--- config.mk ---
export PLATFORM = ihp-sg13g2
export DESIGN_NAME = hazard_sequencer_flat
export DESIGN_NICKNAME = d
export VERILOG_FILES = /design/src/rtl/hazard_sequencer_pkg.sv /design/src/rtl/hazard_sequencer_if.sv /design/src/rtl/hazard_sequencer_detect.sv /design/src/rtl/hazard_sequencer.sv /design/src/flat_wrapper.sv
export SDC_FILE = /design/constraint.sdc
export NUM_CORES = 1
export LEC_CHECK = 0
export ABC_AREA = 1
export BUFFER_PORTS_ARGS = -buffer_cell sg13g2_buf_2
export CELL_PAD_IN_SITES_DETAIL_PLACEMENT = 1
export CELL_PAD_IN_SITES_GLOBAL_PLACEMENT = 1
export CORE_UTILIZATION = 44
export DETAILED_ROUTE_END_ITERATION = 6
export GPL_TIMING_DRIVEN = 1
export MAX_ROUTING_LAYER = Metal4
export PLACE_DENSITY = 0.89
export SLEW_MARGIN = 20
export SYNTH_ARGS = -nofsm -noshare
export SYNTH_HDL_FRONTEND = slang
export SYNTH_SLANG_ARGS = --single-unit
--- constraint.sdc ---
create_clock -name clk -period 3.3 [get_ports clk]
set_clock_uncertainty 0.1 [all_clocks]
set_input_delay 0 -clock clk [delete_from_list [all_inputs] [get_ports clk]]
set_output_delay 0 -clock clk [all_outputs]
set_load 0.005 [all_outputs]
--- src/rtl/hazard_sequencer_pkg.sv ---
// Shared types and constants for the pipeline hazard sequencer.
package hazard_sequencer_pkg;

  localparam int unsigned REG_ADDR_W = 5;
  typedef logic [REG_ADDR_W-1:0] reg_addr_t;

  localparam int unsigned MAX_BUBBLES = 3;
  typedef logic [1:0] bubble_cnt_t;

  typedef logic [1:0] hazard_state_e;
  localparam hazard_state_e RUN        = 2'd0;
  localparam hazard_state_e MEM_WAIT   = 2'd1;
  localparam hazard_state_e LOAD_STALL = 2'd2;
  localparam hazard_state_e REDIRECT   = 2'd3;

endpackage

--- src/rtl/hazard_sequencer_if.sv ---
// Hazard-sequencer control bus: pipeline status in, stage controls out.
interface hazard_sequencer_if
  import hazard_sequencer_pkg::*;
#(
  parameter int unsigned CNT_WIDTH = 32
);
  reg_addr_t              i_id_rs1;
  reg_addr_t              i_id_rs2;
  logic                   i_id_use_rs1;
  logic                   i_id_use_rs2;
  reg_addr_t              i_ex_reg_destination;
  logic                   i_ex_reg_wr;
  logic                   i_ex_mem_rd;
  logic                   i_ex_redirect;
  logic                   i_dmem_req;
  logic                   i_dmem_ready;
  logic                   o_if_stall;
  logic                   o_if_flush;
  logic                   o_id_clk_en;
  logic                   o_id_flush;
  logic                   o_id_insert_nop;
  logic [CNT_WIDTH-1:0]   o_stall_cycles;

  modport master (
    output i_id_rs1, i_id_rs2, i_id_use_rs1, i_id_use_rs2, i_ex_reg_destination,
           i_ex_reg_wr, i_ex_mem_rd, i_ex_redirect, i_dmem_req, i_dmem_ready,
    input  o_if_stall, o_if_flush, o_id_clk_en, o_id_flush, o_id_insert_nop, o_stall_cycles
  );

  modport slave (
    input  i_id_rs1, i_id_rs2, i_id_use_rs1, i_id_use_rs2, i_ex_reg_destination,
           i_ex_reg_wr, i_ex_mem_rd, i_ex_redirect, i_dmem_req, i_dmem_ready,
    output o_if_stall, o_if_flush, o_id_clk_en, o_id_flush, o_id_insert_nop, o_stall_cycles
  );
endinterface

--- src/rtl/hazard_sequencer_detect.sv ---
// Combinational load-use hazard compare between the EX load and the ID operands.
module hazard_detect
  import hazard_sequencer_pkg::*;
(
  input  reg_addr_t id_rs1_i,
  input  reg_addr_t id_rs2_i,
  input  logic      id_use_rs1_i,
  input  logic      id_use_rs2_i,
  input  reg_addr_t ex_rd_i,
  input  logic      ex_reg_wr_i,
  input  logic      ex_mem_rd_i,
  output logic      load_use_o
);
  logic rs1_hit, rs2_hit;

  always_comb begin
    rs1_hit    = id_use_rs1_i && (id_rs1_i == ex_rd_i);
    rs2_hit    = id_use_rs2_i && (id_rs2_i == ex_rd_i);
    // x0 is hardwired zero, so a load targeting it never produces a value to wait on
    load_use_o = ex_mem_rd_i && ex_reg_wr_i && (ex_rd_i != '0) && (rs1_hit || rs2_hit);
  end
endmodule

--- src/rtl/hazard_sequencer.sv ---
// Pipeline control FSM: freezes on memory waits, flushes on redirects and
// inserts bubbles on load-use hazards; counts IF stall cycles.
module hazard_sequencer
  import hazard_sequencer_pkg::*;
#(
  parameter int unsigned LOAD_USE_BUBBLES = 1,
  parameter int unsigned REDIRECT_BUBBLES = 1,
  parameter int unsigned CNT_WIDTH        = 32
) (
  input  logic              clk,
  input  logic              rst_n,
  hazard_sequencer_if.slave bus
);
  hazard_state_e        state_q, state_d;
  bubble_cnt_t          bub_q, bub_d;
  logic [CNT_WIDTH-1:0] stall_cnt_q, stall_cnt_d;
  logic load_use, mem_stall;
  logic if_stall, if_flush, id_clk_en, id_flush, id_nop;

  hazard_detect u_detect (
    .id_rs1_i     (bus.i_id_rs1),
    .id_rs2_i     (bus.i_id_rs2),
    .id_use_rs1_i (bus.i_id_use_rs1),
    .id_use_rs2_i (bus.i_id_use_rs2),
    .ex_rd_i      (bus.i_ex_reg_destination),
    .ex_reg_wr_i  (bus.i_ex_reg_wr),
    .ex_mem_rd_i  (bus.i_ex_mem_rd),
    .load_use_o   (load_use)
  );

  assign mem_stall = bus.i_dmem_req && !bus.i_dmem_ready;

  always_comb begin
    state_d   = state_q;
    bub_d     = bub_q;
    if_stall  = 1'b0;
    if_flush  = 1'b0;
    id_clk_en = 1'b1;
    id_flush  = 1'b0;
    id_nop    = 1'b0;
    if (state_q == MEM_WAIT || mem_stall) begin
      // Full freeze; pending redirect/load-use inputs are held and re-seen afterwards
      if_stall  = 1'b1;
      id_clk_en = 1'b0;
      if (state_q == MEM_WAIT) begin
        if (bus.i_dmem_ready) state_d = RUN;
      end else if (state_q == RUN) begin
        state_d = MEM_WAIT;
      end
    end else if (bus.i_ex_redirect) begin
      if_flush = 1'b1;
      id_flush = 1'b1;
      id_nop   = 1'b1;
      if (REDIRECT_BUBBLES > 0) begin
        state_d = REDIRECT;
        bub_d   = bubble_cnt_t'(REDIRECT_BUBBLES);
      end else begin
        state_d = RUN;
      end
    end else if (state_q == RUN) begin
      if (load_use) begin
        if_stall = 1'b1;
        id_flush = 1'b1;
        if (LOAD_USE_BUBBLES > 1) begin
          state_d = LOAD_STALL;
          bub_d   = bubble_cnt_t'(LOAD_USE_BUBBLES - 1);
        end
      end
    end else begin
      // LOAD_STALL or REDIRECT bubble cycle
      id_flush = 1'b1;
      if (state_q == LOAD_STALL) if_stall = 1'b1;
      else                       id_nop   = 1'b1;
      if (bub_q == bubble_cnt_t'(1)) state_d = RUN;
      else                           bub_d   = bub_q - bubble_cnt_t'(1);
    end

    stall_cnt_d = stall_cnt_q;
    if (if_stall && (stall_cnt_q != '1)) stall_cnt_d = stall_cnt_q + CNT_WIDTH'(1);

    if (!rst_n) begin
      if_stall  = 1'b0;
      if_flush  = 1'b1;
      id_clk_en = 1'b1;
      id_flush  = 1'b1;
      id_nop    = 1'b1;
    end
  end

  always_ff @(posedge clk) begin
    if (!rst_n) begin
      state_q     <= RUN;
      bub_q       <= '0;
      stall_cnt_q <= '0;
    end else begin
      state_q     <= state_d;
      bub_q       <= bub_d;
      stall_cnt_q <= stall_cnt_d;
    end
  end

  assign bus.o_if_stall      = if_stall;
  assign bus.o_if_flush      = if_flush;
  assign bus.o_id_clk_en     = id_clk_en;
  assign bus.o_id_flush      = id_flush;
  assign bus.o_id_insert_nop = id_nop;
  assign bus.o_stall_cycles  = stall_cnt_q;
endmodule

--- src/flat_wrapper.sv ---
// flat-port wrapper written by rule: the top's interface ports become plain ports
module hazard_sequencer_flat import hazard_sequencer_pkg::*;
#(
  parameter int unsigned LOAD_USE_BUBBLES = 1,
  parameter int unsigned REDIRECT_BUBBLES = 1,
  parameter int unsigned CNT_WIDTH        = 32
)
  (clk, rst_n, bus_i_id_rs1, bus_i_id_rs2, bus_i_id_use_rs1, bus_i_id_use_rs2, bus_i_ex_reg_destination, bus_i_ex_reg_wr, bus_i_ex_mem_rd, bus_i_ex_redirect, bus_i_dmem_req, bus_i_dmem_ready, bus_o_if_stall, bus_o_if_flush, bus_o_id_clk_en, bus_o_id_flush, bus_o_id_insert_nop, bus_o_stall_cycles);
  hazard_sequencer_if #(.CNT_WIDTH(CNT_WIDTH)) bus_i ();
  input  logic clk;
  input  logic rst_n;
  input wire logic [$bits(bus_i.i_id_rs1)-1:0] bus_i_id_rs1;
  input wire logic [$bits(bus_i.i_id_rs2)-1:0] bus_i_id_rs2;
  input wire logic [$bits(bus_i.i_id_use_rs1)-1:0] bus_i_id_use_rs1;
  input wire logic [$bits(bus_i.i_id_use_rs2)-1:0] bus_i_id_use_rs2;
  input wire logic [$bits(bus_i.i_ex_reg_destination)-1:0] bus_i_ex_reg_destination;
  input wire logic [$bits(bus_i.i_ex_reg_wr)-1:0] bus_i_ex_reg_wr;
  input wire logic [$bits(bus_i.i_ex_mem_rd)-1:0] bus_i_ex_mem_rd;
  input wire logic [$bits(bus_i.i_ex_redirect)-1:0] bus_i_ex_redirect;
  input wire logic [$bits(bus_i.i_dmem_req)-1:0] bus_i_dmem_req;
  input wire logic [$bits(bus_i.i_dmem_ready)-1:0] bus_i_dmem_ready;
  output wire logic [$bits(bus_i.o_if_stall)-1:0] bus_o_if_stall;
  output wire logic [$bits(bus_i.o_if_flush)-1:0] bus_o_if_flush;
  output wire logic [$bits(bus_i.o_id_clk_en)-1:0] bus_o_id_clk_en;
  output wire logic [$bits(bus_i.o_id_flush)-1:0] bus_o_id_flush;
  output wire logic [$bits(bus_i.o_id_insert_nop)-1:0] bus_o_id_insert_nop;
  output wire logic [$bits(bus_i.o_stall_cycles)-1:0] bus_o_stall_cycles;
  assign bus_i.i_id_rs1 = bus_i_id_rs1;
  assign bus_i.i_id_rs2 = bus_i_id_rs2;
  assign bus_i.i_id_use_rs1 = bus_i_id_use_rs1;
  assign bus_i.i_id_use_rs2 = bus_i_id_use_rs2;
  assign bus_i.i_ex_reg_destination = bus_i_ex_reg_destination;
  assign bus_i.i_ex_reg_wr = bus_i_ex_reg_wr;
  assign bus_i.i_ex_mem_rd = bus_i_ex_mem_rd;
  assign bus_i.i_ex_redirect = bus_i_ex_redirect;
  assign bus_i.i_dmem_req = bus_i_dmem_req;
  assign bus_i.i_dmem_ready = bus_i_dmem_ready;
  assign bus_o_if_stall = bus_i.o_if_stall;
  assign bus_o_if_flush = bus_i.o_if_flush;
  assign bus_o_id_clk_en = bus_i.o_id_clk_en;
  assign bus_o_id_flush = bus_i.o_id_flush;
  assign bus_o_id_insert_nop = bus_i.o_id_insert_nop;
  assign bus_o_stall_cycles = bus_i.o_stall_cycles;
  hazard_sequencer #(.LOAD_USE_BUBBLES(LOAD_USE_BUBBLES), .REDIRECT_BUBBLES(REDIRECT_BUBBLES), .CNT_WIDTH(CNT_WIDTH)) u_core (.clk(clk), .rst_n(rst_n), .bus(bus_i));
endmodule
# Word-level counts from Yosys, hierarchy flattened
# Index checks and enable logic that the tools add are counted.
# word_totals
regBits,36
in_bits,24
output_inout_bits,37
# classes
addsub,2
n_eq_ne,11
n_mux,30
n_bitwise,1
reduce_logical,15
# ops
op,count
$add A32 B1 Y32 const B,1
$ne A32 B32 Y1 const B,1
$mux W1,20
$mux W2,10
$eq A5 B5 Y1,2
$logic_and A1 B1 Y1,7
$ne A3 B2 Y1 const B,2
$reduce_bool A5 Y1,1
$eq A2 B1 Y1 const B,2
$ne A2 B2 Y1 const B,2
$reduce_and A4 Y1,1
$ne A3 B3 Y1 const B,1
$reduce_and A3 Y1,1
$reduce_bool A3 Y1,1
$eq A2 B2 Y1 const B,1
$logic_not A2 Y1,1
$logic_or A1 B1 Y1,2
$sub A2 B1 Y2 const B,1
$logic_not A1 Y1,1
$not A1 Y1,1

# Longest topological paths before layout
# Gate-level depths: netlist (run 1).
# logic_depth
depth_word,9
depth_mapped,16
ltp_nobuf,15

# Cells and area by module
# A second synthesis (run 1) with hierarchy kept.
# hier_totals
hier_cells,336
area_unflattened_um2,4396.3
# by_module_without_submodules
mod,instances,cells_each,area_each_um2,seq_area_each_um2
hazard_sequencer,1,304,4091.5,1763.6
hazard_detect,1,32,304.8,0.0

# Worst setup path after synthesis (run 1)
# No wires, ideal clock.
# synth_path
kind,reg-to-reg
start,"reg u_core.stall_cnt_q[0], in the netlist u_core.bus.o_stall_cycles[0]"
end,"reg u_core.stall_cnt_q[26], in the netlist u_core.bus.o_stall_cycles[26]"
setup_time_ns,0.120
arrival_time_ns,1.866
slack_ns,1.214
stages_incl_launch_ff,17
n_path_buf,2
synth_period_minus_slack_ns,2.086
cell_sequence,dfrbpq_1 nand2_2 nor3_2 nand4_1 nor3_2 nand4_1 nor3_2 nand3_1 nor3_2 nand3_1 nor3_1 nand3_1 buf_4 buf_8 nand3_1 nand2_1 nor2_1
# synth_between
elab_chain_cells,2
word_cells_on_any_way,3
cone_classes,1 x add/sub; 1 x eq/ne; 1 x reduce/logical
# synth_rtl
element,line_no,source
start: declaration,hazard_sequencer.sv:16,"logic [CNT_WIDTH-1:0] stall_cnt_q, stall_cnt_d;"
start signal: assignment,hazard_sequencer.sv:98,stall_cnt_q <= stall_cnt_d;
"parallel branches: the longest is 2 deep, another holds $add A32 B1 Y32",-,
# Several ways; the timed one is not identified.
# A chain may end at the register's enable or synchronous reset.

# Final worst setup path (run 1)
# layout_path
start,"reg u_core.stall_cnt_q[1], in the netlist u_core.bus.o_stall_cycles[1]"
end,"reg u_core.stall_cnt_q[5], in the netlist u_core.bus.o_stall_cycles[5]"
# The elaborated chain is that of the path after synthesis.

==> results of run 1 <==
[cell usage after synthesis (2+ instances only)]
cell,number
nand4_1,8
nor2b_1,14
and2_1,3
inv_1,40
nand2_2,3
nor2_1,32
nor4_1,3
buf_1,4
buf_4,2
o21ai_1,8
dfrbpq_1,36
nand2_1,59
buf_8,2
a21oi_1,37
nor3_2,5
xor2_1,4
nand2b_1,4
buf_2,4
xnor2_1,10
nand3_1,26
nor3_1,8
[cell type report]
type                    instances  area [µm²]  share of cell area
clock inverters                 4        21.8             0.00420
inverters                      40         218              0.0420
clock buffers                   9         131              0.0252
flip-flops and latches         36        1760               0.340
repair buffers                 81         733               0.141
tie cells                      36         261              0.0504
multi-input cells             228        2050               0.396
[stage by stage]
stage,util,cell area [µm²],cells
2_1_floorplan,-,4440,352
3_3_place_gp,0.542,4960,417
3_5_place_dp,0.542,4960,417
4_1_cts,0.566,5180,434
5_1_grt,0.566,5180,434
6_report,0.566,5180,434
[routing by layer]
metal,wire [µm],part of all wire,GRT usage
Metal2,5770,0.60,0.214
Metal3,3740,0.39,0.110
Metal5,0,0,-
Metal4,97,0.010,0.00404
[state kept, by name (all words and copies together), names as in the netlist]
signal                     flops
u_core.bus.o_stall_cycles     32
u_core.bub_q                   2
u_core.state_q                 2
[power breakdown]
part	internal [mW]	total [mW]	switching (mW)
clock network	0.103	0.210	0.107
registers	0.614	0.627	0.0132
logic	0.0520	0.128	0.0756
[logic make-up after synthesis]
group / share of synthesized area
AND/OR/NAND/NOR: 0.339
buffers and inverters: 0.0859
AO/OA/AOI/OAI: 0.104
flip-flops: 0.422
XOR/XNOR: 0.0486
other: 0.00173
[repair_timing]
| action | CTS | global route |
|---|---|---|
| resized for setup | 0 | 0 |
| setup buffers | 0 | 0 |
| hold buffers | 4 | 0 |
| endpoints found under the setup margin | 0 | 0 |
| endpoints found under the hold margin | 5 | 0 |
[cell usage in the layout, fill, tap and decap left out, types with 4 or more instances in the layout]
cell / count
a21oi_1: 37
buf_1: 17
buf_2: 60
buf_4: 9
dfrbpq_1: 36
dlygate4sd3_1: 4
inv_1: 44
nand2_1: 59
nand2b_1: 4
nand3_1: 26
nand4_1: 8
nor2_1: 32
nor2b_1: 14
nor3_1: 8
nor3_2: 5
o21ai_1: 8
tiehi: 36
xnor2_1: 10
xor2_1: 4
[worst paths after layout]
path	to	slack, ps	depth (start not counted)	startpoint
setup / recovery	u_core.bus.o_stall_cycles[5]$_SDFFE_PN0P_	620	17	u_core.bus.o_stall_cycles[1]$_SDFFE_PN0P_
hold / removal	u_core.state_q[1]$_SDFFE_PN0P_	110	6	bus_i_dmem_req
setup reg to reg	u_core.bus.o_stall_cycles[5]$_SDFFE_PN0P_	620	17	u_core.bus.o_stall_cycles[1]$_SDFFE_PN0P_
hold reg to reg	u_core.bus.o_stall_cycles[6]$_SDFFE_PN0P_	220	2	u_core.bus.o_stall_cycles[6]$_SDFFE_PN0P_
[tightest hold or removal path: stages]
cell and delay [ps]:
buf_2 60, nor2b_1 90, a21oi_1 120, inv_1 60, nand2_1 40, a21oi_1 50
==> flow_summary.toml, run 1 <==
[run_status]
run_status = "complete, no violations"

[routing]
viasPerCell = 5.25
dr.pass1.iters = 4
vias = 2278
drt-initial-drc-count = 108
ant_nets = 0
wl_per_cell_um = 22.1
drc_errors = 0
drt_wl_total_um = 9610

[timing]
worst_slew_pin_slew_ps = 279
relSlewSlack = 0.889
fin_crit_ps = 2680
drv_slew = 0
max_freq_mhz = 374
finalSetupViolCount = 0
hold_violations = 0
drv_fanout = 0
min_period_over_period = 0.811
fin_ws_ps = 623
rsz0062_at_grt = "no"
holdWs_ps = 111
tns_ps = 0

[power_and_ir_drop]
peakVddDrop_mv = 1.24
p_leak_nw = 218
total_power_mw = 0.965
p_per_area_nw_per_um2 = 186

[clock_tree]
cts_sinks = 36
numCtsBuffers = 9
htreeDepth = 3
cts_tree = "built"
cts-root-buf = "buf_4"
clk_pin_slew_ps = 40
clock_path_buffers = 2
clk-insertion-delay-late_ps = 230

[global_route]
antenna_found_initial = 0
grt-ovfl-total = 0
first_global_vias = 2431
grt_max_degree = 9
grt_pass1_wl_um = 15500
track_usage = 0.110

[synth]
syn_avg_cell_area_um2 = 13.2
yosys.area.top_type = "dfrbpq_1"
synth_cells = 317
yosysUniqueCellTypes = 26
yosysWarnings = 1
yosysTopAreaCellShare = 0.422
yosys-top-cells-area = "dfrbpq_1 42%, nand2_1 10%, a21oi_1 8.0%, nand3_1 5.6%, nor2_1 5.6%"
netlist_area_um2 = 4180
ys_seq_area_frac = 0.422
synth_ff_type = "dfrbpq_1"
ys_ff_latch = 36

[finish]
drive_above_1_share = 0.182
nets = 456
fillCellCount = 710
areaGrowthSynthToFinish_pct = 23.9
num_antenna_cells = 0

[worst_setup_path]
worstSetupPathType = "reg -> reg"
cp.required_ps = 3310
critPathBufInv = 3
worstPathMaxFanout = 8
end_kind = "flip-flop"
max_stage_delay_ps = 270
critPathTopFamily = "simple AND/OR/NAND/NOR gates"
arrival_ps = 2680
crit_chain = "nand2_2 > nor3_2 > nand4_1 > nor3_2 > nand4_1 > nor3_2 > nand3_1 > nor3_2 > nand3_1 > nor3_1 > nand3_1 > buf_1 > buf_1 > buf_1 > nand2b_1 > nand2_1 > a21oi_1"
crit_top_cell = "nor3_2"
slowest_stage = "nand4_1"
start_kind = "flip-flop"

[floorplan]
fp-row-count = 25
pin_count = 61
initial_core_util = 0.457
die_w_um = 133
nWellTaps = 0
die-area_um2 = 17600
coreArea_um2 = 9160
die_h_um = 133

[place]
dpl.hpwl_um = 7870
place_congestion = 0.676
place_ws_ps = 635
io_buffers = 60

[min_path]
holdCritPathClass = "in -> reg"

[run]
drv_cap = 0
No activity file was read; power rests on OpenSTA's default activity.
==> inputs of run 2 (changes only) <==
--- a/config.mk
+++ b/config.mk
@@ -5,15 +5,15 @@
 export SDC_FILE = /design/constraint.sdc
 export NUM_CORES = 1
 export LEC_CHECK = 0
-export ABC_AREA = 1
+export ABC_AREA = 0
 export BUFFER_PORTS_ARGS = -buffer_cell sg13g2_buf_2
 export CELL_PAD_IN_SITES_DETAIL_PLACEMENT = 1
 export CELL_PAD_IN_SITES_GLOBAL_PLACEMENT = 1
-export CORE_UTILIZATION = 44
+export CORE_UTILIZATION = 39
 export DETAILED_ROUTE_END_ITERATION = 6
 export GPL_TIMING_DRIVEN = 1
 export MAX_ROUTING_LAYER = Metal4
-export PLACE_DENSITY = 0.89
+export PLACE_DENSITY = 0.81
 export SLEW_MARGIN = 20
 export SYNTH_ARGS = -nofsm -noshare
 export SYNTH_HDL_FRONTEND = slang
==> constraint.sdc (replaced) <==
create_clock -name clk -period 2.2 [get_ports clk]
set_clock_uncertainty 0.1 [all_clocks]
set_input_delay 0 -clock clk [delete_from_list [all_inputs] [get_ports clk]]
set_output_delay 0 -clock clk [all_outputs]
set_load 0.005 [all_outputs]
==> run 2 against run 1 <==
  * Sequential power increased by 44%
  * First-iteration DRC count unchanged
  * Sequential share of layout area increased by 0.87 points
  * Cell count decreased by 14%
  * Critical path type unchanged
  * Highest routed layer unchanged
==> flow_summary.toml, run 2 <==
[finish]
areaGrowthSynthToFinish_pct = 21.8
finish.utilization = 0.501
final_common_cell = "buf_2"
largest_reg_flops = 32
design_area_um2 = 5050
final_cells = 372
fillCellCount = 737
num_antenna_cells = 0
layout_common_cells = "60 x buf_2, 37 x nor2_1, 36 x dfrbpq_1, 36 x tiehi, 28 x xnor2_1"
drive_above_1_share = 0.228
nets = 394

[timing]
relSlewSlack = 0.887
worst_slew_pin_slew_ps = 283
drv_slew = 0
rsz0062_at_grt = "no"
drv_fanout = 0
fin_crit_ps = 1990
max_freq_mhz = 502
tns_ps = 0
min_period_over_period = 0.906
finalSetupViolCount = 0
hold_violations = 0

[routing]
wl_metal3_um = 3380
wl_metal4_um = 87
wirelength_metal2_um = 4730
viasPerCell = 5.33
wl_per_cell_um = 22.0
drt_wl_total_um = 8200
top_signal_layer_used = "Metal4"
ant_nets = 0
drt-initial-drc-count = 108
vias = 1983
dr.pass1.iters = 4
drc_errors = 0

[floorplan]
fp-row-count = 26
die_w_um = 138
initial_core_util = 0.411
coreArea_um2 = 10100
die_h_um = 138
nWellTaps = 0
die-area_um2 = 19100
pin_count = 61

[place]
post_dp_cell_area_um2 = 4850
dpl.hpwl_um = 6610
placed_cells = 356
place_congestion = 0.599
io_buffers = 60

[run]
drv_cap = 0

[worst_setup_path]
arrival_ps = 2000
worstSetupPathType = "reg -> reg"
startpoint = "u_core.bus.o_stall_cycles[4]$_SDFFE_PN0P_"
worstReg2RegStart = "u_core.bus.o_stall_cycles[4]$_SDFFE_PN0P_"
end_kind = "flip-flop"
endpoint = "u_core.bus.o_stall_cycles[17]$_SDFFE_PN0P_"
worstPathMaxFanout = 8
cp.required_ps = 2200
reg2reg_to = "u_core.bus.o_stall_cycles[17]$_SDFFE_PN0P_"
start_kind = "flip-flop"
reg2reg_depth = 8
rrSetupSlack_ps = 210

[power_and_ir_drop]
p_leak_nw = 296
p_per_area_nw_per_um2 = 265
switching_power_mw = 0.235
internal_power_mw = 1.11
power.share.sequential = 0.675
swShare = 0.176
pwr-share-clk = 0.233
combPwrFrac = 0.092
peakVddDrop_mv = 2.42

[clock_tree]
clk_pin_slew_ps = 40
clk-insertion-delay-late_ps = 230
hold_buffers = 3
cts_setup_buffers = 0
htreeDepth = 3
numCtsBuffers = 9
ctsResizeCount = 0
cts-root-buf = "buf_4"
clock_path_buffers = 2
cts_tree = "built"
cts_sinks = 36

[synth]
synth_cells = 258
syn_avg_cell_area_um2 = 16.1
yosysTopAreaCellShare = 0.425
yosysUniqueCellTypes = 35
netlist_area_um2 = 4150
ys_top_cells_by_count = "37 x nor2_1, 36 x dfrbpq_1, 28 x xnor2_1, 16 x nand2_1, 15 x inv_1"
synth_ff_type = "dfrbpq_1"
ys_seq_area_frac = 0.425
synth_most_common_cell = "nor2_1"
yosys-top-cells-area = "dfrbpq_1 43%, xnor2_1 9.8%, nor2_1 6.5%, nor3_2 4.3%, nand4_1 2.9%"
yosys.area.top_type = "dfrbpq_1"
yosysWarnings = 1
ys_ff_latch = 36

[global_route]
first_global_vias = 2151
antenna_found_initial = 0
grt_pass1_wl_um = 13000
track_usage = 0.0832
grt-ovfl-total = 0
grt_max_degree = 9

[run_status]
run_status = "complete, no violations"

[min_path]
holdCritPathClass = "in -> reg"
run 2: changes by cell type in the layout (fill, tap and decap cells not counted), moves of 4 or more:
cell | previous run | this run
nand2_1 | 59 | 16
nor4_1 | 3 | 9
a21oi_1 | 37 | 11
inv_1 | 44 | 19
nor2b_1 | 14 | 2
and4_1 | 0 | 4
and3_1 | 0 | 6
nand3_1 | 26 | 4
nor3_2 | 5 | 11
xor2_1 | 4 | 8
xnor2_1 | 10 | 28
nor2_1 | 32 | 37
run 2: cells by family (layout without fill, tap and decap cells):
kind of cell | after synthesis | count (layout) | share of synthesized area
xor+xnor | 36 | 36 | 0.126
other cells | 1 | 36 | 0.00175
flops | 36 | 36 | 0.425
compound gates | 28 | 28 | 0.0660
simple gates | 127 | 127 | 0.302
buf+inv | 28 | 107 | 0.0708
mux | 2 | 2 | 0.00875
run 2: worst min path at each step:
stage              startpoint                                          to  slack, ps  cells past startpoint
2_1_floorplan           rst_n  u_core.bus.o_stall_cycles[31]$_SDFFE_PN0P_          3                      2
3_3_place_gp            rst_n  u_core.bus.o_stall_cycles[22]$_SDFFE_PN0P_        130                      2
3_5_place_dp            rst_n  u_core.bus.o_stall_cycles[29]$_SDFFE_PN0P_        130                      2
4_1_cts        bus_i_dmem_req              u_core.state_q[0]$_SDFFE_PN0P_          7                      5
5_1_grt        bus_i_dmem_req              u_core.state_q[0]$_SDFFE_PN0P_         50                      5
6_report       bus_i_dmem_req              u_core.state_q[0]$_SDFFE_PN0P_         20                      5
run 2: power groups by stage:
stage	clock network (mW)	logic (mW)	registers, mW
after floorplan	0	0.0874	0.914
after global placement	0	0.119	0.916
after detailed placement	0	0.121	0.916
after CTS	0.326	0.125	0.905
after global routing	0.352	0.140	0.906
final	0.312	0.124	0.906
run 2: worst max-delay path, cell delays in order (launching register included):
cell and delay [ps]:
dfrbpq_1 250, nand4_1 280, nor3_2 290, nand4_1 220, nor3_2 200, buf_1 250, nor4_1 90, xnor2_1 120
nor2_1 70
run 2: area by class of cell:
| cell class | instances | area [µm²] | area share |
|---|---|---|---|
| clock inverter | 4 | 21.8 | 0.00431 |
| timing repair buffer | 78 | 702 | 0.139 |
| tie | 36 | 261 | 0.0517 |
| inverter | 16 | 88.9 | 0.0176 |
| clock buffer | 9 | 131 | 0.0259 |
| sequential | 36 | 1760 | 0.349 |
| multi-input combinational | 193 | 2080 | 0.413 |
run 2: through the flow:
stage / power (mW) / hold WS (ps) / worst slack (ps)
5_1_grt: 1.40 / 53.2 / 30.9
4_1_cts: 1.36 / 6.94 / 211
3_5_place_dp: 1.04 / 128 / 224
3_3_place_gp: 1.03 / 129 / 330
2_1_floorplan: 1.00 / 2.71 / 689
6_report: 1.34 / 21.6 / 207
run 2: layer usage:
layer | global-route usage | up-vias
Metal1 | - | 1096
Metal2 | 0.162 | 871
Metal3 | 0.0867 | 16
Metal4 | 0 | 0
Metal5 | - | -
==> inputs of run 3 (changes only) <==
--- a/config.mk
+++ b/config.mk
@@ -9,10 +9,10 @@
 export BUFFER_PORTS_ARGS = -buffer_cell sg13g2_buf_2
 export CELL_PAD_IN_SITES_DETAIL_PLACEMENT = 1
 export CELL_PAD_IN_SITES_GLOBAL_PLACEMENT = 1
+export CORE_ASPECT_RATIO = 0.7
 export CORE_UTILIZATION = 39
 export DETAILED_ROUTE_END_ITERATION = 6
 export GPL_TIMING_DRIVEN = 1
-export MAX_ROUTING_LAYER = Metal4
 export PLACE_DENSITY = 0.81
 export SLEW_MARGIN = 20
 export SYNTH_ARGS = -nofsm -noshare
==> run 3 against run 2 <==
  * Hold slack improved by 110 ps
  * Sequential power barely moved
  * Via count rose by 2.5%
  * Global-route usage fell by 1.9 points
  * Fmax rose by 6.1%
  * Die area rose by 0.60%
==> flow_summary.toml, run 3 (synthesis gave the netlist of run 2 again) <==
[clock_tree]
clk-insertion-delay-late_ps = 230
cts_setup_buffers = 0
clk_pin_slew_ps = 40
clock_path_buffers = 2
cts-root-buf = "buf_4"
htreeDepth = 3
cts_tree = "built"
cts_sinks = 36
ctsResizeCount = 0
numCtsBuffers = 9

[worst_setup_path]
cp.required_ps = 2210
rrSetupSlack_ps = 320
crit_chain = "nand4_1 > nor3_2 > nand4_1 > nor3_2 > buf_1 > buf_2 > nor3_2 > xnor2_1 > nor2_1"
worstSetupPathType = "reg -> reg"
crit_top_cell = "nor3_2"
reg2reg_depth = 9
worstPathMaxFanout = 7
start_kind = "flip-flop"
arrival_ps = 1890
slowest_stage = "nand4_1"
end_kind = "flip-flop"
max_stage_delay_ps = 270

[timing]
fin_crit_ps = 1880
min_period_over_period = 0.854
tns_ps = 0
hold_violations = 0
relSlewSlack = 0.897
max_freq_mhz = 532
rsz0062_at_grt = "no"
finalSetupViolCount = 0
drv_slew = 0
worst_slew_pin_slew_ps = 258
drv_fanout = 0

[global_route]
grt_use_metal3 = 0.106
track_usage = 0.0642
first_global_vias = 2216
antenna_found_initial = 0
use_metal2 = 0.157
grt_pass1_wl_um = 13700
grt-ovfl-total = 0
grt_max_degree = 9
busiest_layer = "Metal2"
metal4_usage = 0

[place]
place_congestion = 0.488
io_buffers = 60
post_dp_cell_area_um2 = 4860
dpl.hpwl_um = 7120

[floorplan]
nWellTaps = 0
initial_core_util = 0.406
coreArea_um2 = 10200
fp-row-count = 22
die-area_um2 = 19200
die_w_um = 158
pin_count = 61
die_h_um = 121

[routing]
viasPerCell = 5.43
dr.pass1.iters = 4
wl_per_cell_um = 23.3
wirelength_metal2_um = 4690
drt_wl_total_um = 8720
ant_nets = 0
wl_metal4_um = 104
drt-initial-drc-count = 118
drc_errors = 0
vias = 2032
wl_metal3_um = 3930

[run_status]
run_status = "complete, no violations"

[min_path]
hold_depth = 5
holdCritPathClass = "in -> reg"

[finish]
areaGrowthSynthToFinish_pct = 22.4
layout_common_cells = "62 x buf_2, 37 x nor2_1, 36 x dfrbpq_1, 36 x tiehi, 28 x xnor2_1"
nets = 396
largest_reg_flops = 32
design_area_um2 = 5080
drive_above_1_share = 0.233
final_common_cell = "buf_2"
multi_input_area_um2 = 2080
seqCellArea_um2 = 1760
num_antenna_cells = 0
fillCellCount = 739

[power_and_ir_drop]
p_per_area_nw_per_um2 = 266
p_leak_nw = 304
peakVddDrop_mv = 3.38

[run]
drv_cap = 0
run 3: cell count changes in the layout (fill, tap and decap cells not counted), sizes merged:
cell / delta
buf: +1
dlygate4sd3: +1
run 3: final cells by class:
class	count	share of cell area
inverters	16	0.0175
clock buffers	9	0.0257
multi-input cells	193	0.410
flip-flops and latches	36	0.347
repair buffers	80	0.144
clock inverters	4	0.00429
tie cells	36	0.0514
run 3: stage by stage:
step	hold slack (ps)	util	total power, mW	setup WS, ps	cells
global route	130	0.497	1.41	146	374
finish	137	0.497	1.35	321	374
floorplan	2.71	-	1.00	689	293
detailed placement	96.8	0.476	1.04	316	357
CTS	121	0.497	1.36	295	374
global placement	95.5	0.476	1.03	394	357
run 3: repair_timing:
| action | CTS | global route |
|---|---|---|
| setup endpoints to repair | 0 | 0 |
| hold endpoints to repair | 6 | 0 |
| hold buffers | 4 | 0 |
run 3: final timing paths:
check | from | end
setup / recovery | u_core.bus.o_stall_cycles[5]$_SDFFE_PN0P_ | u_core.bus.o_stall_cycles[2]$_SDFFE_PN0P_
hold / removal | bus_i_dmem_ready | u_core.state_q[1]$_SDFFE_PN0P_
setup reg to reg | u_core.bus.o_stall_cycles[5]$_SDFFE_PN0P_ | u_core.bus.o_stall_cycles[2]$_SDFFE_PN0P_
hold reg to reg | u_core.bub_q[1]$_SDFFE_PN0P_ | u_core.bub_q[1]$_SDFFE_PN0P_
run 3: layer usage:
layer | share of wire | vias up
Metal5 | 0 | -
Metal2 | 0.54 | 913
Metal4 | 0.012 | 0
Metal1 | - | 1103
Metal3 | 0.45 | 16
run 3: critical path, delay by kind of cell (launching register included):
| kind | cells | cell delay, ps |
|---|---|---|
| buffers and inverters | 2 | 340 |
| and+or+nand+nor | 6 | 970 |
| DFF | 1 | 240 |
| xor gates and xnor gates | 1 | 120 |
run 3: where the power goes:
group	internal [mW]	switching (mW)
Combinational	0.0554	0.0740
Clock	0.155	0.163
Sequential	0.897	0.00774
Total	1.11	0.245
